===== config.mk =====
export PLATFORM = asap7
export DESIGN_NAME = port_uart_tx
export DESIGN_NICKNAME = d
export VERILOG_FILES = /design/src/rtl/port_uart_tx.sv
export SDC_FILE = /design/constraint.sdc
export NUM_CORES = 1
export LEC_CHECK = 0
export BUFFER_PORTS_ARGS = -buffer_cell BUFx2_ASAP7_75t_R
export CAP_MARGIN = 20
export CORE_MARGIN = 1
export CORE_UTILIZATION = 50
export CORNER = BC
export CTS_CLUSTER_DIAMETER = 15
export CTS_CLUSTER_SIZE = 30
export DETAILED_ROUTE_END_ITERATION = 16
export GPL_ROUTABILITY_DRIVEN = 0
export PLACE_DENSITY = 0.73
export SYNTH_ARGS = -nofsm -noshare
export SYNTH_HDL_FRONTEND = slang
export SYNTH_SLANG_ARGS = --single-unit

===== constraint.sdc =====
# times in ps, capacitances in fF
create_clock -name clk -period 545 [get_ports clk]
set_clock_uncertainty 20 [all_clocks]
set_input_delay 27.25 -clock clk [delete_from_list [all_inputs] [get_ports clk]]
set_output_delay 27.25 -clock clk [all_outputs]
set_load 3 [all_outputs]

===== src/rtl/port_uart_tx.sv =====
// Port-bus UART transmitter: CPU writes bytes into a small FIFO, which is drained as
// 8N1 frames on txd. The CPU polls a status word through a port read.
module port_uart_tx #(
    parameter int WORD_SIZE    = 16,
    parameter int BASE_ADDR    = 'h10,
    parameter int FIFO_DEPTH   = 4,
    parameter int CLKS_PER_BIT = 4
) (
    input  logic                 clk,
    input  logic                 rst_n,
    input  logic [WORD_SIZE-1:0] portaddr,
    input  logic [WORD_SIZE-1:0] portval,
    input  logic                 portget,
    input  logic                 portset,
    output logic [WORD_SIZE-1:0] portout,
    output logic                 txd,
    output logic                 busy
);

    localparam int PW = $clog2(FIFO_DEPTH);
    localparam int CW = PW + 1;
    localparam int TW = (CLKS_PER_BIT > 1) ? $clog2(CLKS_PER_BIT) : 1;
    localparam logic [WORD_SIZE-1:0] DATA_ADDR  = WORD_SIZE'(BASE_ADDR);
    localparam logic [WORD_SIZE-1:0] STAT_ADDR  = WORD_SIZE'(BASE_ADDR + 1);
    localparam logic [TW-1:0]        TIMER_LAST = TW'(CLKS_PER_BIT - 1);
    localparam logic [CW-1:0]        COUNT_FULL = CW'(FIFO_DEPTH);

    typedef enum logic [1:0] {IDLE, START, DATA, STOP} state_t;

    state_t          state, state_n;
    logic [TW-1:0]   timer, timer_n;
    logic [2:0]      bitcnt, bitcnt_n;
    logic [7:0]      shift, shift_n;
    logic            txd_n;

    logic [7:0]      mem [FIFO_DEPTH];
    logic [PW-1:0]   wr_ptr, rd_ptr;
    logic [CW-1:0]   count;
    logic            overflow;
    logic            full, empty, push_req, push, pop, status_rd;
    logic            unused_hi;

    assign unused_hi = ^portval[WORD_SIZE-1:8];

    assign full      = (count == COUNT_FULL);
    assign empty     = (count == '0);
    assign push_req  = portset && (portaddr == DATA_ADDR);
    assign pop       = (state == IDLE) && !empty;
    // A full FIFO still takes the byte when the head leaves in the same cycle.
    assign push      = push_req && (!full || pop);
    assign status_rd = portget && (portaddr == STAT_ADDR);
    assign busy      = (state != IDLE) || !empty;

    // NOTE: sequential state uses non-blocking assignments so every register samples
    // the pre-edge values; blocking here would create order-dependent behaviour.
    always_ff @(posedge clk) begin
        if (!rst_n) begin
            wr_ptr   <= '0;
            rd_ptr   <= '0;
            count    <= '0;
            overflow <= 1'b0;
        end else begin
            if (push) wr_ptr <= wr_ptr + 1'b1;
            if (pop)  rd_ptr <= rd_ptr + 1'b1;
            count <= count + CW'(push) - CW'(pop);
            if (push_req && !push) overflow <= 1'b1;
            else if (status_rd)    overflow <= 1'b0;
        end
    end

    // NOTE: FIFO storage is deliberately not reset; pointers and count alone define
    // which entries are valid, and leaving it reset-free lets it map to RAM.
    always_ff @(posedge clk) begin
        if (push) mem[wr_ptr] <= portval[7:0];
    end

    // NOTE: every output of this block gets a default first so no path infers a latch.
    always_comb begin
        state_n  = state;
        timer_n  = timer;
        bitcnt_n = bitcnt;
        shift_n  = shift;
        case (state)
            IDLE: begin
                if (!empty) begin
                    shift_n  = mem[rd_ptr];
                    timer_n  = '0;
                    bitcnt_n = '0;
                    state_n  = START;
                end
            end
            START: begin
                if (timer == TIMER_LAST) begin
                    timer_n = '0;
                    state_n = DATA;
                end else begin
                    timer_n = timer + 1'b1;
                end
            end
            DATA: begin
                if (timer == TIMER_LAST) begin
                    timer_n  = '0;
                    shift_n  = {1'b0, shift[7:1]};
                    bitcnt_n = bitcnt + 1'b1;
                    if (bitcnt == 3'd7) state_n = STOP;
                end else begin
                    timer_n = timer + 1'b1;
                end
            end
            STOP: begin
                if (timer == TIMER_LAST) begin
                    timer_n = '0;
                    state_n = IDLE;
                end else begin
                    timer_n = timer + 1'b1;
                end
            end
            default: state_n = IDLE;
        endcase

        // txd is registered from the next state so the line never glitches.
        case (state_n)
            START:   txd_n = 1'b0;
            DATA:    txd_n = shift_n[0];
            default: txd_n = 1'b1;
        endcase
    end

    always_ff @(posedge clk) begin
        if (!rst_n) begin
            state  <= IDLE;
            timer  <= '0;
            bitcnt <= '0;
            shift  <= '0;
            txd    <= 1'b1;
        end else begin
            state  <= state_n;
            timer  <= timer_n;
            bitcnt <= bitcnt_n;
            shift  <= shift_n;
            txd    <= txd_n;
        end
    end

    always_comb begin
        portout = '0;
        if (status_rd) begin
            portout[8 +: CW] = count;
            portout[3]       = overflow;
            portout[2]       = (state != IDLE);
            portout[1]       = empty;
            portout[0]       = full;
        end
    end

endmodule


==> impl_results.md, run 1 <==
- TritonCTS clock tree: built
- Die width: 11.68 um
- Reg2reg start: state[1]
- H-tree Lvls: 3
- Tmin final: 285.6 ps
- Final Hold Vio Count: 0
- M4 routed WL: between 70 and 80 um
- Core Footprint: 90.83 sq um
- Worst-case clock buffer depth: 2
- Max Cap Viol: 0
- Hold depth: 5
- Clk Latency, worst-skew pair: 44 ps
- 1st-iter DRT viols: 134
- Power Total: 0.5077 mW
- CP Launch Type: flop
- # port buffers: 36
- Vias in the first global route: 3,174
- Design Area, Final: 51.47 sq um
- Reg-to-Reg End: count[2]
- Hold Crit Endpoint: overflow
- Mapped Area: between 40 and 50 sq um
- Fmax: 3.502 GHz
- Ratio of cells with drive above 1 in the final layout: 0.3893
- Routed len/inst: 1.771 um
- I/O pin count: 54
- Crit end category: flop
- Clock Pin Slew Worst Setup and Hold Paths: 23 ps
- Final Cycle Share: 0.5240
- Max VDD drop: 0.002692 V
- Setup crit start: state[1]
- Critical path class: reg2reg
- WL M2: ~350 um
- Worst-margin pin slew: 200.0 ps
- # Post-CTS Setup Buffers: 0
- Area growth, synth to finish: 9.764%
- Die Area: 136.5 sq um
- Synth cell types: 28
- Inserted Clock Buffers: 9
- Headroom to the max-slew limit: 0.3751
- Placed Area: between 40 and 50 sq um
- Global router's overall resource usage: 0.07795
- Post-route DRC: 0
- Slew Viols, Final: 0
- Post-DP HPWL: slightly below 600 um
- Largest net degree at the start of global routing: 40
- Critical path fanouts, max: 12
- Routed Antenna Nets: 0
- WL M3: 391 um
- RSZ-0062 raised after global routing: no
- Pwr Density: around 10000 nW/um^2
- First-pass GRT wire length: 1.410 mm
- Seq cells post-synth: just under 60
- Std cell rows: 35
- Most frequent cells in the layout: INVx1, DFFHQNx1, BUFx2, OA21x2, OR5x1
- Hold WS: ~3.7 ps
- Yosys warns: 1
- Crit path DAT: about 300 ps
- Congestion Overflow GR: 0
- Worst EP required: 565 ps
- Initial core utilization: 0.5162
- Hold WC Path Type: in2reg
- Fin nets: 444
- Routed vias/inst: just over 7
- CTS root buf: BUFx2
- Vias: 3,420
- R2R depth: 8
- FF-to-FF setup slack: 259 ps
- Sequential share of the synthesized area: 0.3607
- Vert. Die Dim: between 10 and 15 um
- Status: finished clean
- Setup-violating endpoint count in the final report: 0
- Final setup TNS: 0 ps
- Hold wc startpoint: portget
- Gate count of the mapped netlist: 374
- Leak: 32.22 nW
- TritonRoute pass-1 iters: 3
- Mean post-synth cell area: 0.1254 sq um
- Ant diodes: 0
- CTS sink count: 58
- DRT Wirelength: 852 um
## final cells by class
type                    instances  area (sq um)
fillers                       512         39.37
inverters                      58         2.537
tie cells                       9        0.3937
clock buffers                  14         1.385
well taps                      70         2.041
flip-flops and latches         58         16.91
multi-input cells             226         24.84
clock inverters                 1       0.07290
repair buffers                 45         3.281
## how the worst max path moves through the flow
stage	to	slack [ps]
after floorplan	count[2]	262
after global placement	count[2]	227
after detailed placement	count[2]	223
after CTS	count[2]	261
after global routing	count[2]	250
final	count[2]	259
## cells by family after synthesis
kind of cell	share of synthesized area
adder cells (fa/ha/maj)	0.004353
AO/OA/AOI/OAI	0.2155
AND/OR/NAND/NOR	0.2929
flip-flops	0.3607
buffers and inverters	0.1085
XOR/XNOR	0.01710
other	0.0009328
## flip-flops by register name, summed over array words and instances (netlist names), named ones only
register and flops:
rd_ptr 2, mem 32, bitcnt 3, timer 2
state 2, txd 1, shift 8, count 3
wr_ptr 2, overflow 1
## report_power, final
| part | switching, mW | internal (mW) | total (mW) | leakage [nW] |
|---|---|---|---|---|
| Sequential | 0.0280 | 0.189 | 0.217 | 9.51 |
| Clock | 0.0593 | 0.0564 | 0.116 | 1.07 |
| Combinational | 0.0866 | 0.0880 | 0.175 | 21.6 |
## layer usage
metal	vias up	share of wire	GRT usage
M7	-	0	0
M4	29	0.092	0.02838
M6	0	0	0
M5	0	0.035	0.02908
M3	192	0.46	0.1449
M2	1817	0.41	0.1802
M1	1382	-	-
## through the flow
step           setup slack (ps)  utilization  instances
5_1_grt                   250.1       0.5666        481
3_3_place_gp              226.8       0.5433        457
6_report                  259.4       0.5666        481
3_5_place_dp              222.7       0.5433        457
2_1_floorplan             262.4            -        382
4_1_cts                   261.3       0.5666        481
## synth_stat cells
| library cell | n | area share |
|---|---|---|
| AND2x2 | 15 | 0.028 |
| AND3x1 | 12 | 0.022 |
| AND4x1 | 5 | 0.011 |
| AND5x1 | 8 | 0.020 |
| AO211x2 | 1 | 0.0050 |
| AO21x1 | 1 | 0.0019 |
| AOI211x1 | 1 | 0.0037 |
| AOI21x1 | 3 | 0.0075 |
| BUFx2 | 27 | 0.042 |
| BUFx6f | 4 | 0.012 |
| DFFHQNx1 | 58 | 0.36 |
| FAx1 | 1 | 0.0044 |
| INVx1 | 58 | 0.054 |
| NAND2x1 | 24 | 0.045 |
| NOR2x1 | 13 | 0.024 |
| NOR3x1 | 4 | 0.014 |
| OA211x2 | 18 | 0.045 |
| OA21x2 | 46 | 0.10 |
| OA22x2 | 1 | 0.0031 |
| OA31x2 | 9 | 0.042 |
| OAI21x1 | 3 | 0.0075 |
| OR2x2 | 5 | 0.0093 |
| OR3x1 | 9 | 0.017 |
| OR4x1 | 5 | 0.011 |
| OR5x1 | 37 | 0.092 |
| TIELOx1 | 1 | 0.00093 |
| XNOR2x2 | 4 | 0.014 |
| XOR2x2 | 1 | 0.0034 |
## worst max-delay path, cell delays in order (launching register included)
cell and delay, ps:
DFFHQNx1 55, NAND2x1 39, OR2x2 39, AND5x1 34
OAI21x1 10, FAx1 19, XNOR2x2 28, XNOR2x2 20
AND2x2 14
## repair_timing
| action | in CTS | in global routing |
|---|---|---|
| hold endpoints to repair | 39 | 0 |
| hold buffers | 9 | 0 |
| resized for setup | 0 | 0 |
Note: power is estimated with default switching activity, not from simulation.
==> run 2, diff against run 1 <==
--- a/config.mk
+++ b/config.mk
@@ -5,6 +5,7 @@
 export SDC_FILE = /design/constraint.sdc
 export NUM_CORES = 1
 export LEC_CHECK = 0
+export ABC_AREA = 1
 export BUFFER_PORTS_ARGS = -buffer_cell BUFx2_ASAP7_75t_R
 export CAP_MARGIN = 20
 export CORE_MARGIN = 1
@@ -14,7 +15,7 @@
 export CTS_CLUSTER_SIZE = 30
 export DETAILED_ROUTE_END_ITERATION = 16
 export GPL_ROUTABILITY_DRIVEN = 0
-export PLACE_DENSITY = 0.73
+export PLACE_DENSITY = 0.72
 export SYNTH_ARGS = -nofsm -noshare
 export SYNTH_HDL_FRONTEND = slang
 export SYNTH_SLANG_ARGS = --single-unit
==> constraint.sdc (replaced) <==
# times in ps, capacitances in fF
create_clock -name clk -period 295 [get_ports clk]
set_clock_uncertainty 20 [all_clocks]
set_input_delay 14.75 -clock clk [delete_from_list [all_inputs] [get_ports clk]]
set_output_delay 14.75 -clock clk [all_outputs]
set_load 3 [all_outputs]
==> run 2 against run 1 <==
  * Sequential share of layout area fell by 4.1 points
  * Highest routed layer unchanged
  * Non-clock buffer count rose by 34
  * Largest cell class unchanged
  * Critical path depth grew 1
  * Synthesized cell count is 14% higher
  * Maximum frequency up 19%
  * Flip-flop and latch count stayed put
  * Clock power up 75%
==> impl_results.md, run 2 <==
- Die width: 12.17 um (+4.2%)
- # Post-CTS Setup Buffers: 0 (unchanged)
- Vert. Die Dim: 12.17 um (+4.2%)
- Post-DP HPWL: 622.5 um (+6.8%)
- Critical path fanouts, max: 11 (-1)
- Area contributors post-synth: DFFHQNx1, NAND3x1, NAND2x1
- CTS sink count: 58 (unchanged)
- Crit end category: flop
- Final Util: 0.5830 (+0.01642)
- Synth top cells by count: INVx1, NAND2x1, DFFHQNx1, AO21x1, OAI21x1
- Mean post-synth cell area: 0.1209 sq um (-3.6%)
- Placed Area: 54.66 sq um (+11%)
- XOR/XNOR Fraction of Synth Area: 0.009298 (-0.007804)
- Synth cell types: 32 (+14%)
- Simple-gate area share of the yosys netlist: 0.3339 (+0.04099)
- Worst-margin pin slew: 90.13 ps (-109.9 ps)
- Final Cycle Share: 0.8149 (+0.2909)
- Sequential share of the synthesized area: 0.3269 (-0.03384)
- Initial core utilization: 0.5129 (-0.003280)
- Yosys warns: 1 (unchanged)
- Final worst-path setup slack: 54.60 ps (-204.8 ps)
- Largest family of logic cells by synthesized area: simple AND/OR/NAND/NOR gates
- Largest net degree at the start of global routing: 34 (-15%)
- Fillers: 550 (+7.4%)
- Congestion Overflow GR: 0 (unchanged)
- Fin nets: 530 (+19%)
- Yosys top cell by area: DFFHQNx1
- Tmin final: 240.4 ps (-45.17 ps)
- Asr flop ratio synth: 0 (unchanged)
- Largest reg by FF count: mem
- Commonest non-fill, non-tap cell in the layout: BUFx2
- Worst-case clock buffer depth: 2 (unchanged)
- Compound-Gate Fraction of Synth Area: 0.2102 (-0.005285)
- Fmax: 4.160 GHz (+19%)
- DRT Wirelength: 891 um (+4.6%)
- CP Launch Type: flop
- Power Total: 0.9776 mW (+93%)
- CTS root buf: BUFx2
- Routed Antenna Nets: 0 (unchanged)
- Setup-violating endpoint count in the final report: 0 (unchanged)
- Std cell rows: 37 (+5.7%)
- TritonRoute pass-1 iters: 2 (-1)
- Ant diodes: 0 (unchanged)
- Gate count of the mapped netlist: 428 (+14%)
- Largest regs: mem x32, shift x8
- Max Cap Viol: 0 (unchanged)
- First-pass GRT wire length: 1.485 mm (+5.3%)
- Routed len/inst: 1.560 um (-12%)
- WL M2: 343 um (-2.3%)
- Routed vias/inst: 6.110 (-14%)
- Hold WC Path Type: in2reg
- Pwr Density: 16,620 nW/um^2 (+69%)
- Worst EP required: 311 ps (-253 ps)
- TritonCTS clock tree: built
- Design Area, Final: 58.82 sq um (+14%)
- Mapped Area: 51.74 sq um (+10%)
- Slew Viols, Final: 0 (unchanged)
- WL M3: 455 um (+16%)
- Crit path DAT: 257 ps (-49 ps)
- Max FFs per register: 32 (unchanged)
- Adder-cell share of the synthesized area: 0.003945 (-0.0004085)
- Critical path class: reg2reg
- Die Area: 148.2 sq um (+8.5%)
- M4 routed WL: 59 um (-24%)
- Final setup TNS: 0 ps (unchanged)
- Inserted Clock Buffers: 9 (unchanged)
- I/O pin count: 54 (unchanged)
- Seq cells post-synth: 58 (unchanged)
- Most frequent cells in the layout: BUFx2, INVx1, NAND2x1, DFFHQNx1, AO21x1
- Leak: 36.04 nW (+12%)
- Status: finished clean
- Setup WS pre-CTS: 48.74 ps (-173.9 ps)
- Primary FF master, synth: DFFHQNx1
- Global router's overall resource usage: 0.07645 (-0.001505)
- # port buffers: 36 (unchanged)
- RSZ-0062 raised after global routing: no
- Core Footprint: 100.9 sq um (+11%)
- Ratio of cells with drive above 1 in the final layout: 0.2797 (-0.1096)
- Synth top area share: 0.3269 (-0.03384)
- Area growth, synth to finish: 13.67%
- Final Hold Vio Count: 0 (unchanged)
- Clock Pin Slew Worst Setup and Hold Paths: 22 ps (about the same)
- Post-route DRC: 0 (unchanged)
- Vias: 3,489 (+2.0%)
- Top-count cell post-synth: INVx1
- 1st-iter DRT viols: 43 (-68%)
- H-tree Lvls: 3 (unchanged)
- Max VDD drop: 0.005999 V (+120%)
- Headroom to the max-slew limit: 0.7183 (+0.3433)
- Clk Latency, worst-skew pair: 45 ps (about the same)
- Vias in the first global route: 3,428 (+8.0%)
[run 2: changes by cell type in the layout (fill, tap and decap cells not counted), sizes merged, moves of 9 or more]
cell	delta
BUF	+34
AOI21	+9
OA31	-9
AO21	+39
NOR2	+21
NAND2	+39
NAND3	+33
OAI21	+32
OR5	-37
OA211	-16
OA21	-38
INV	+12
[run 2: kinds of logic after synthesis]
kind of cell,Yosys count
flip-flops,58
other,1
adder cells (fa/ha/maj),1
XOR/XNOR,3
AND/OR/NAND/NOR,159
AO/OA/AOI/OAI,103
buffers and inverters,103
[run 2: final timing paths]
kind | from | endpoint | slack, ps | cells past startpoint
worst min-delay path | portaddr[0] | count[0] | 4 | 5
worst max-delay path | count[0] | count[2] | 55 | 9
worst min register to register | mem[3][4] | mem[3][4] | 23 | 3
worst max register to register | count[0] | count[2] | 55 | 9
[run 2: repair_timing]
| item | CTS | global route |
|---|---|---|
| resized for setup | 0 | 0 |
| endpoints found under the setup margin | 0 | 0 |
| endpoints found under the hold margin | 46 | 1 |
| hold buffers | 37 | 1 |
[run 2: critical path, stage by stage, from the launching register on]
cell and delay [ps]:
DFFHQNx1 46, AND2x2 24, NAND2x1 15, NAND2x2 21, INVx1 24, NOR3x1 20
OAI21x1 14, FAx1 18, XOR2x2 24, NOR2x1 7
[run 2: layer usage]
layer  track usage  share of wire
M2          0.1583           0.38
M3          0.1653           0.51
M4         0.02833          0.066
M5         0.01935          0.035
M6               0              0
M7               0              0
[run 2: stage by stage]
| step | instances | hold slack (ps) |
|---|---|---|
| 2_1_floorplan | 436 | -2.221 |
| 3_3_place_gp | 518 | 20.75 |
| 3_5_place_dp | 518 | 20.93 |
| 4_1_cts | 570 | 0.4088 |
| 5_1_grt | 571 | 5.344 |
| 6_report | 571 | 4.003 |
[run 2: power breakdown]
group / switching (mW) / internal, mW
Combinational: 0.226 / 0.166
Sequential: 0.0259 / 0.357
Clock: 0.110 / 0.0933
Total: 0.361 / 0.616
[run 2: layout make-up]
type	instances	area [sq um]	share of cell area
sequential	58	16.91	0.2876
clock buffer	14	1.312	0.02231
multi-input combinational	266	28.84	0.4903
tap	74	2.158	0.03669
timing repair buffer	79	5.949	0.1011
tie	9	0.3937	0.006693
inverter	70	3.178	0.05404
clock inverter	1	0.07290	0.001239
==> run 3, diff against run 2 <==
==> constraint.sdc (replaced) <==
# times in ps, capacitances in fF
create_clock -name clk -period 230 [get_ports clk]
set_clock_uncertainty 20 [all_clocks]
set_input_delay 11.5 -clock clk [delete_from_list [all_inputs] [get_ports clk]]
set_output_delay 11.5 -clock clk [all_outputs]
set_load 3 [all_outputs]
==> run 3 against run 2 <==
  * Clock power increased by 9.9%
  * Via count increased by 1.5%
  * Clock-buffer cell count decreased by 2
  * Sequential power increased by 27%
  * Die area unchanged
  * Sequential share of layout area decreased by 0.37 points
  * Critical path type unchanged
  * Hold slack got worse by 2.5 ps
  * The flow now finishes with violations (negative setup slack)
  * Register-to-register slack got worse by 61 ps
  * Maximum frequency increased by 1.9%
==> impl_results.md, run 3 (synthesis gave the netlist of run 2 again) <==
- Failing checks: negative setup slack
- Largest regs: mem x32, shift x8
- Crit end category: flop
- Fin nets: 542 (+2.3%)
- Vias: 3,541 (+1.5%)
- Most frequent cells in the layout: BUFx2, INVx1, NAND2x1, DFFHQNx1, AO21x1
- H-tree Lvls: 3 (unchanged)
- Vias in the first global route: 3,457 (+0.85%)
- Ant diodes: 0 (unchanged)
- Clock Pin Slew Worst Setup and Hold Paths: 20 ps (-2 ps)
- WL M3: 463 um (+1.8%)
- DRT Wirelength: 911 um (+2.2%)
- CTS Hold Bufs: 40 (+8.1%)
- Pwr Density: 20,840 nW/um^2 (+25%)
- Hold WC Path Type: in2reg
- Worst-case clock buffer depth: 2 (unchanged)
- Die width: 12.17 um (unchanged)
- Routed len/inst: 1.571 um (+0.66%)
- Global router's overall resource usage: 0.07907 (+0.002617)
- Max VDD drop: 0.008116 V (+35%)
- Area growth, synth to finish: 15.16%
- Largest reg by FF count: mem
- Slew Viols, Final: 0 (unchanged)
- # port buffers: 36 (unchanged)
- Std cell rows: 37 (unchanged)
- Largest net degree at the start of global routing: 33 (-2.9%)
- Max FFs per register: 32 (unchanged)
- # Post-CTS Setup Buffers: 0 (unchanged)
- Hold WS: 1.526 ps (-2.477 ps)
- Commonest non-fill, non-tap cell in the layout: BUFx2
- Fmax: 4.239 GHz (+1.9%)
- Ratio of cells with drive above 1 in the final layout: 0.2925 (+0.01281)
- Post-DP HPWL: 641.4 um (+3.0%)
- Critical path class: reg2reg
- Post-layout instance count excluding filler cells: 580 (+1.6%)
- Worst EP required: 253 ps (-58 ps)
- Final Cycle Share: 1.026 (+0.2109)
- I/O pin count: 54 (unchanged)
- Placed insts: 528 (+1.9%)
- TritonCTS clock tree: built
- CP Launch Type: flop
- 1st-iter DRT viols: 34 (-21%)
- CTS sink count: 58 (unchanged)
- Leak: 37.21 nW (+3.2%)
- Die Area: 148.2 sq um (unchanged)
- Clk Latency, worst-skew pair: 44 ps (about the same)
- Final Hold Vio Count: 0 (unchanged)
- First-pass GRT wire length: 1.505 mm (+1.3%)
- WL M2: 342 um (-0.29%)
- M4 routed WL: 74 um (+25%)
- Critical path fanouts, max: 32 (+21)
- Setup-violating endpoint count in the final report: 4 (+4)
- CP max-delay cell: DFFHQNx1
- Routed Antenna Nets: 0 (unchanged)
- CTS root buf: BUFx2
- CP peak stage delay: 47 ps (about the same)
- FF-to-FF setup slack: -6 ps (-61 ps)
- Vert. Die Dim: 12.17 um (unchanged)
- Tmin final: 235.9 ps (-4.471 ps)
- RSZ-0062 raised after global routing: no
- Final worst-path setup slack: -5.929 ps (-60.53 ps)
- Worst-margin pin slew: 103.8 ps (+13.72 ps)
- Headroom to the max-slew limit: 0.6755 (-0.04288)
- Inserted Clock Buffers: 9 (unchanged)
- Resized Gates After CTS: 0 (unchanged)
- Post-route DRC: 0 (unchanged)
- Core Footprint: 100.9 sq um (unchanged)
- Initial core utilization: 0.5129 (unchanged)
- TritonRoute pass-1 iters: 2 (unchanged)
- Congestion Overflow GR: 0 (unchanged)
- Crit path DAT: 259 ps (+3 ps)
- Worst path cell trace: AND2x4 -> INVx2 -> AND3x4 -> NOR3x2 -> BUFx6f -> NAND3x1 -> BUFx2 -> NAND2x1
- Max Cap Viol: 0 (unchanged)
- Routed vias/inst: 6.105 (about the same)
- Status: finished, violations left
-- run 3: changes by cell type in the layout (fill, tap and decap cells not counted), sizes merged --
cell and change:
BUF +10, INV -1
-- run 3: worst max-delay path: cells and delay by family (launching register included) --
| family | cells | cell delay (ps) |
|---|---|---|
| and+or+nand+nor | 5 | 88 |
| buffers and inverters | 3 | 48 |
| DFF | 1 | 47 |
-- run 3: path summary, 6_finish.rpt --
| path | endpoint | cells after the start | from |
|---|---|---|---|
| max reg2reg | mem[3][0] | 8 | state[1] |
| max | mem[3][0] | 8 | state[1] |
| min | wr_ptr[1] | 7 | portaddr[10] |
| min reg2reg | mem[3][5] | 3 | mem[3][5] |
-- run 3: through the flow --
step | setup TNS (ps) | worst slack, ps | util | area (sq um) | power (mW)
floorplan | 0 | 3.198 | - | 52.09 | 0.9427
global placement | 0 | 12.94 | 0.5511 | 55.59 | 1.017
detailed placement | 0 | 9.257 | 0.5511 | 55.59 | 1.022
CTS | 0 | 12.56 | 0.5907 | 59.59 | 1.245
global route | 0 | 3.028 | 0.5907 | 59.59 | 1.286
finish | -15.64 | -5.929 | 0.5907 | 59.59 | 1.242
-- run 3: area by class of cell --
type,count,area (sq um)
tie,9,0.3937
multi-input combinational,266,28.84
tap,74,2.158
inverter,70,3.178
timing repair buffer,91,7.028
fill,559,41.29
clock buffer,12,1.079
sequential,58,16.91
-- run 3: power breakdown --
part | internal, mW | switching (mW) | leakage, nW | total (mW)
registers | 0.459 | 0.0277 | 9.50 | 0.487
logic | 0.232 | 0.300 | 27.0 | 0.532
clock network | 0.0968 | 0.126 | 0.750 | 0.223
-- run 3: routing by layer --
metal	track usage	vias to the layer above	part of all wire
M6	0	0	0
M5	0.01990	0	0.034
M1	-	1485	-
M7	0	-	0
M2	0.1672	1858	0.38
M3	0.1669	155	0.51
M4	0.03101	43	0.081
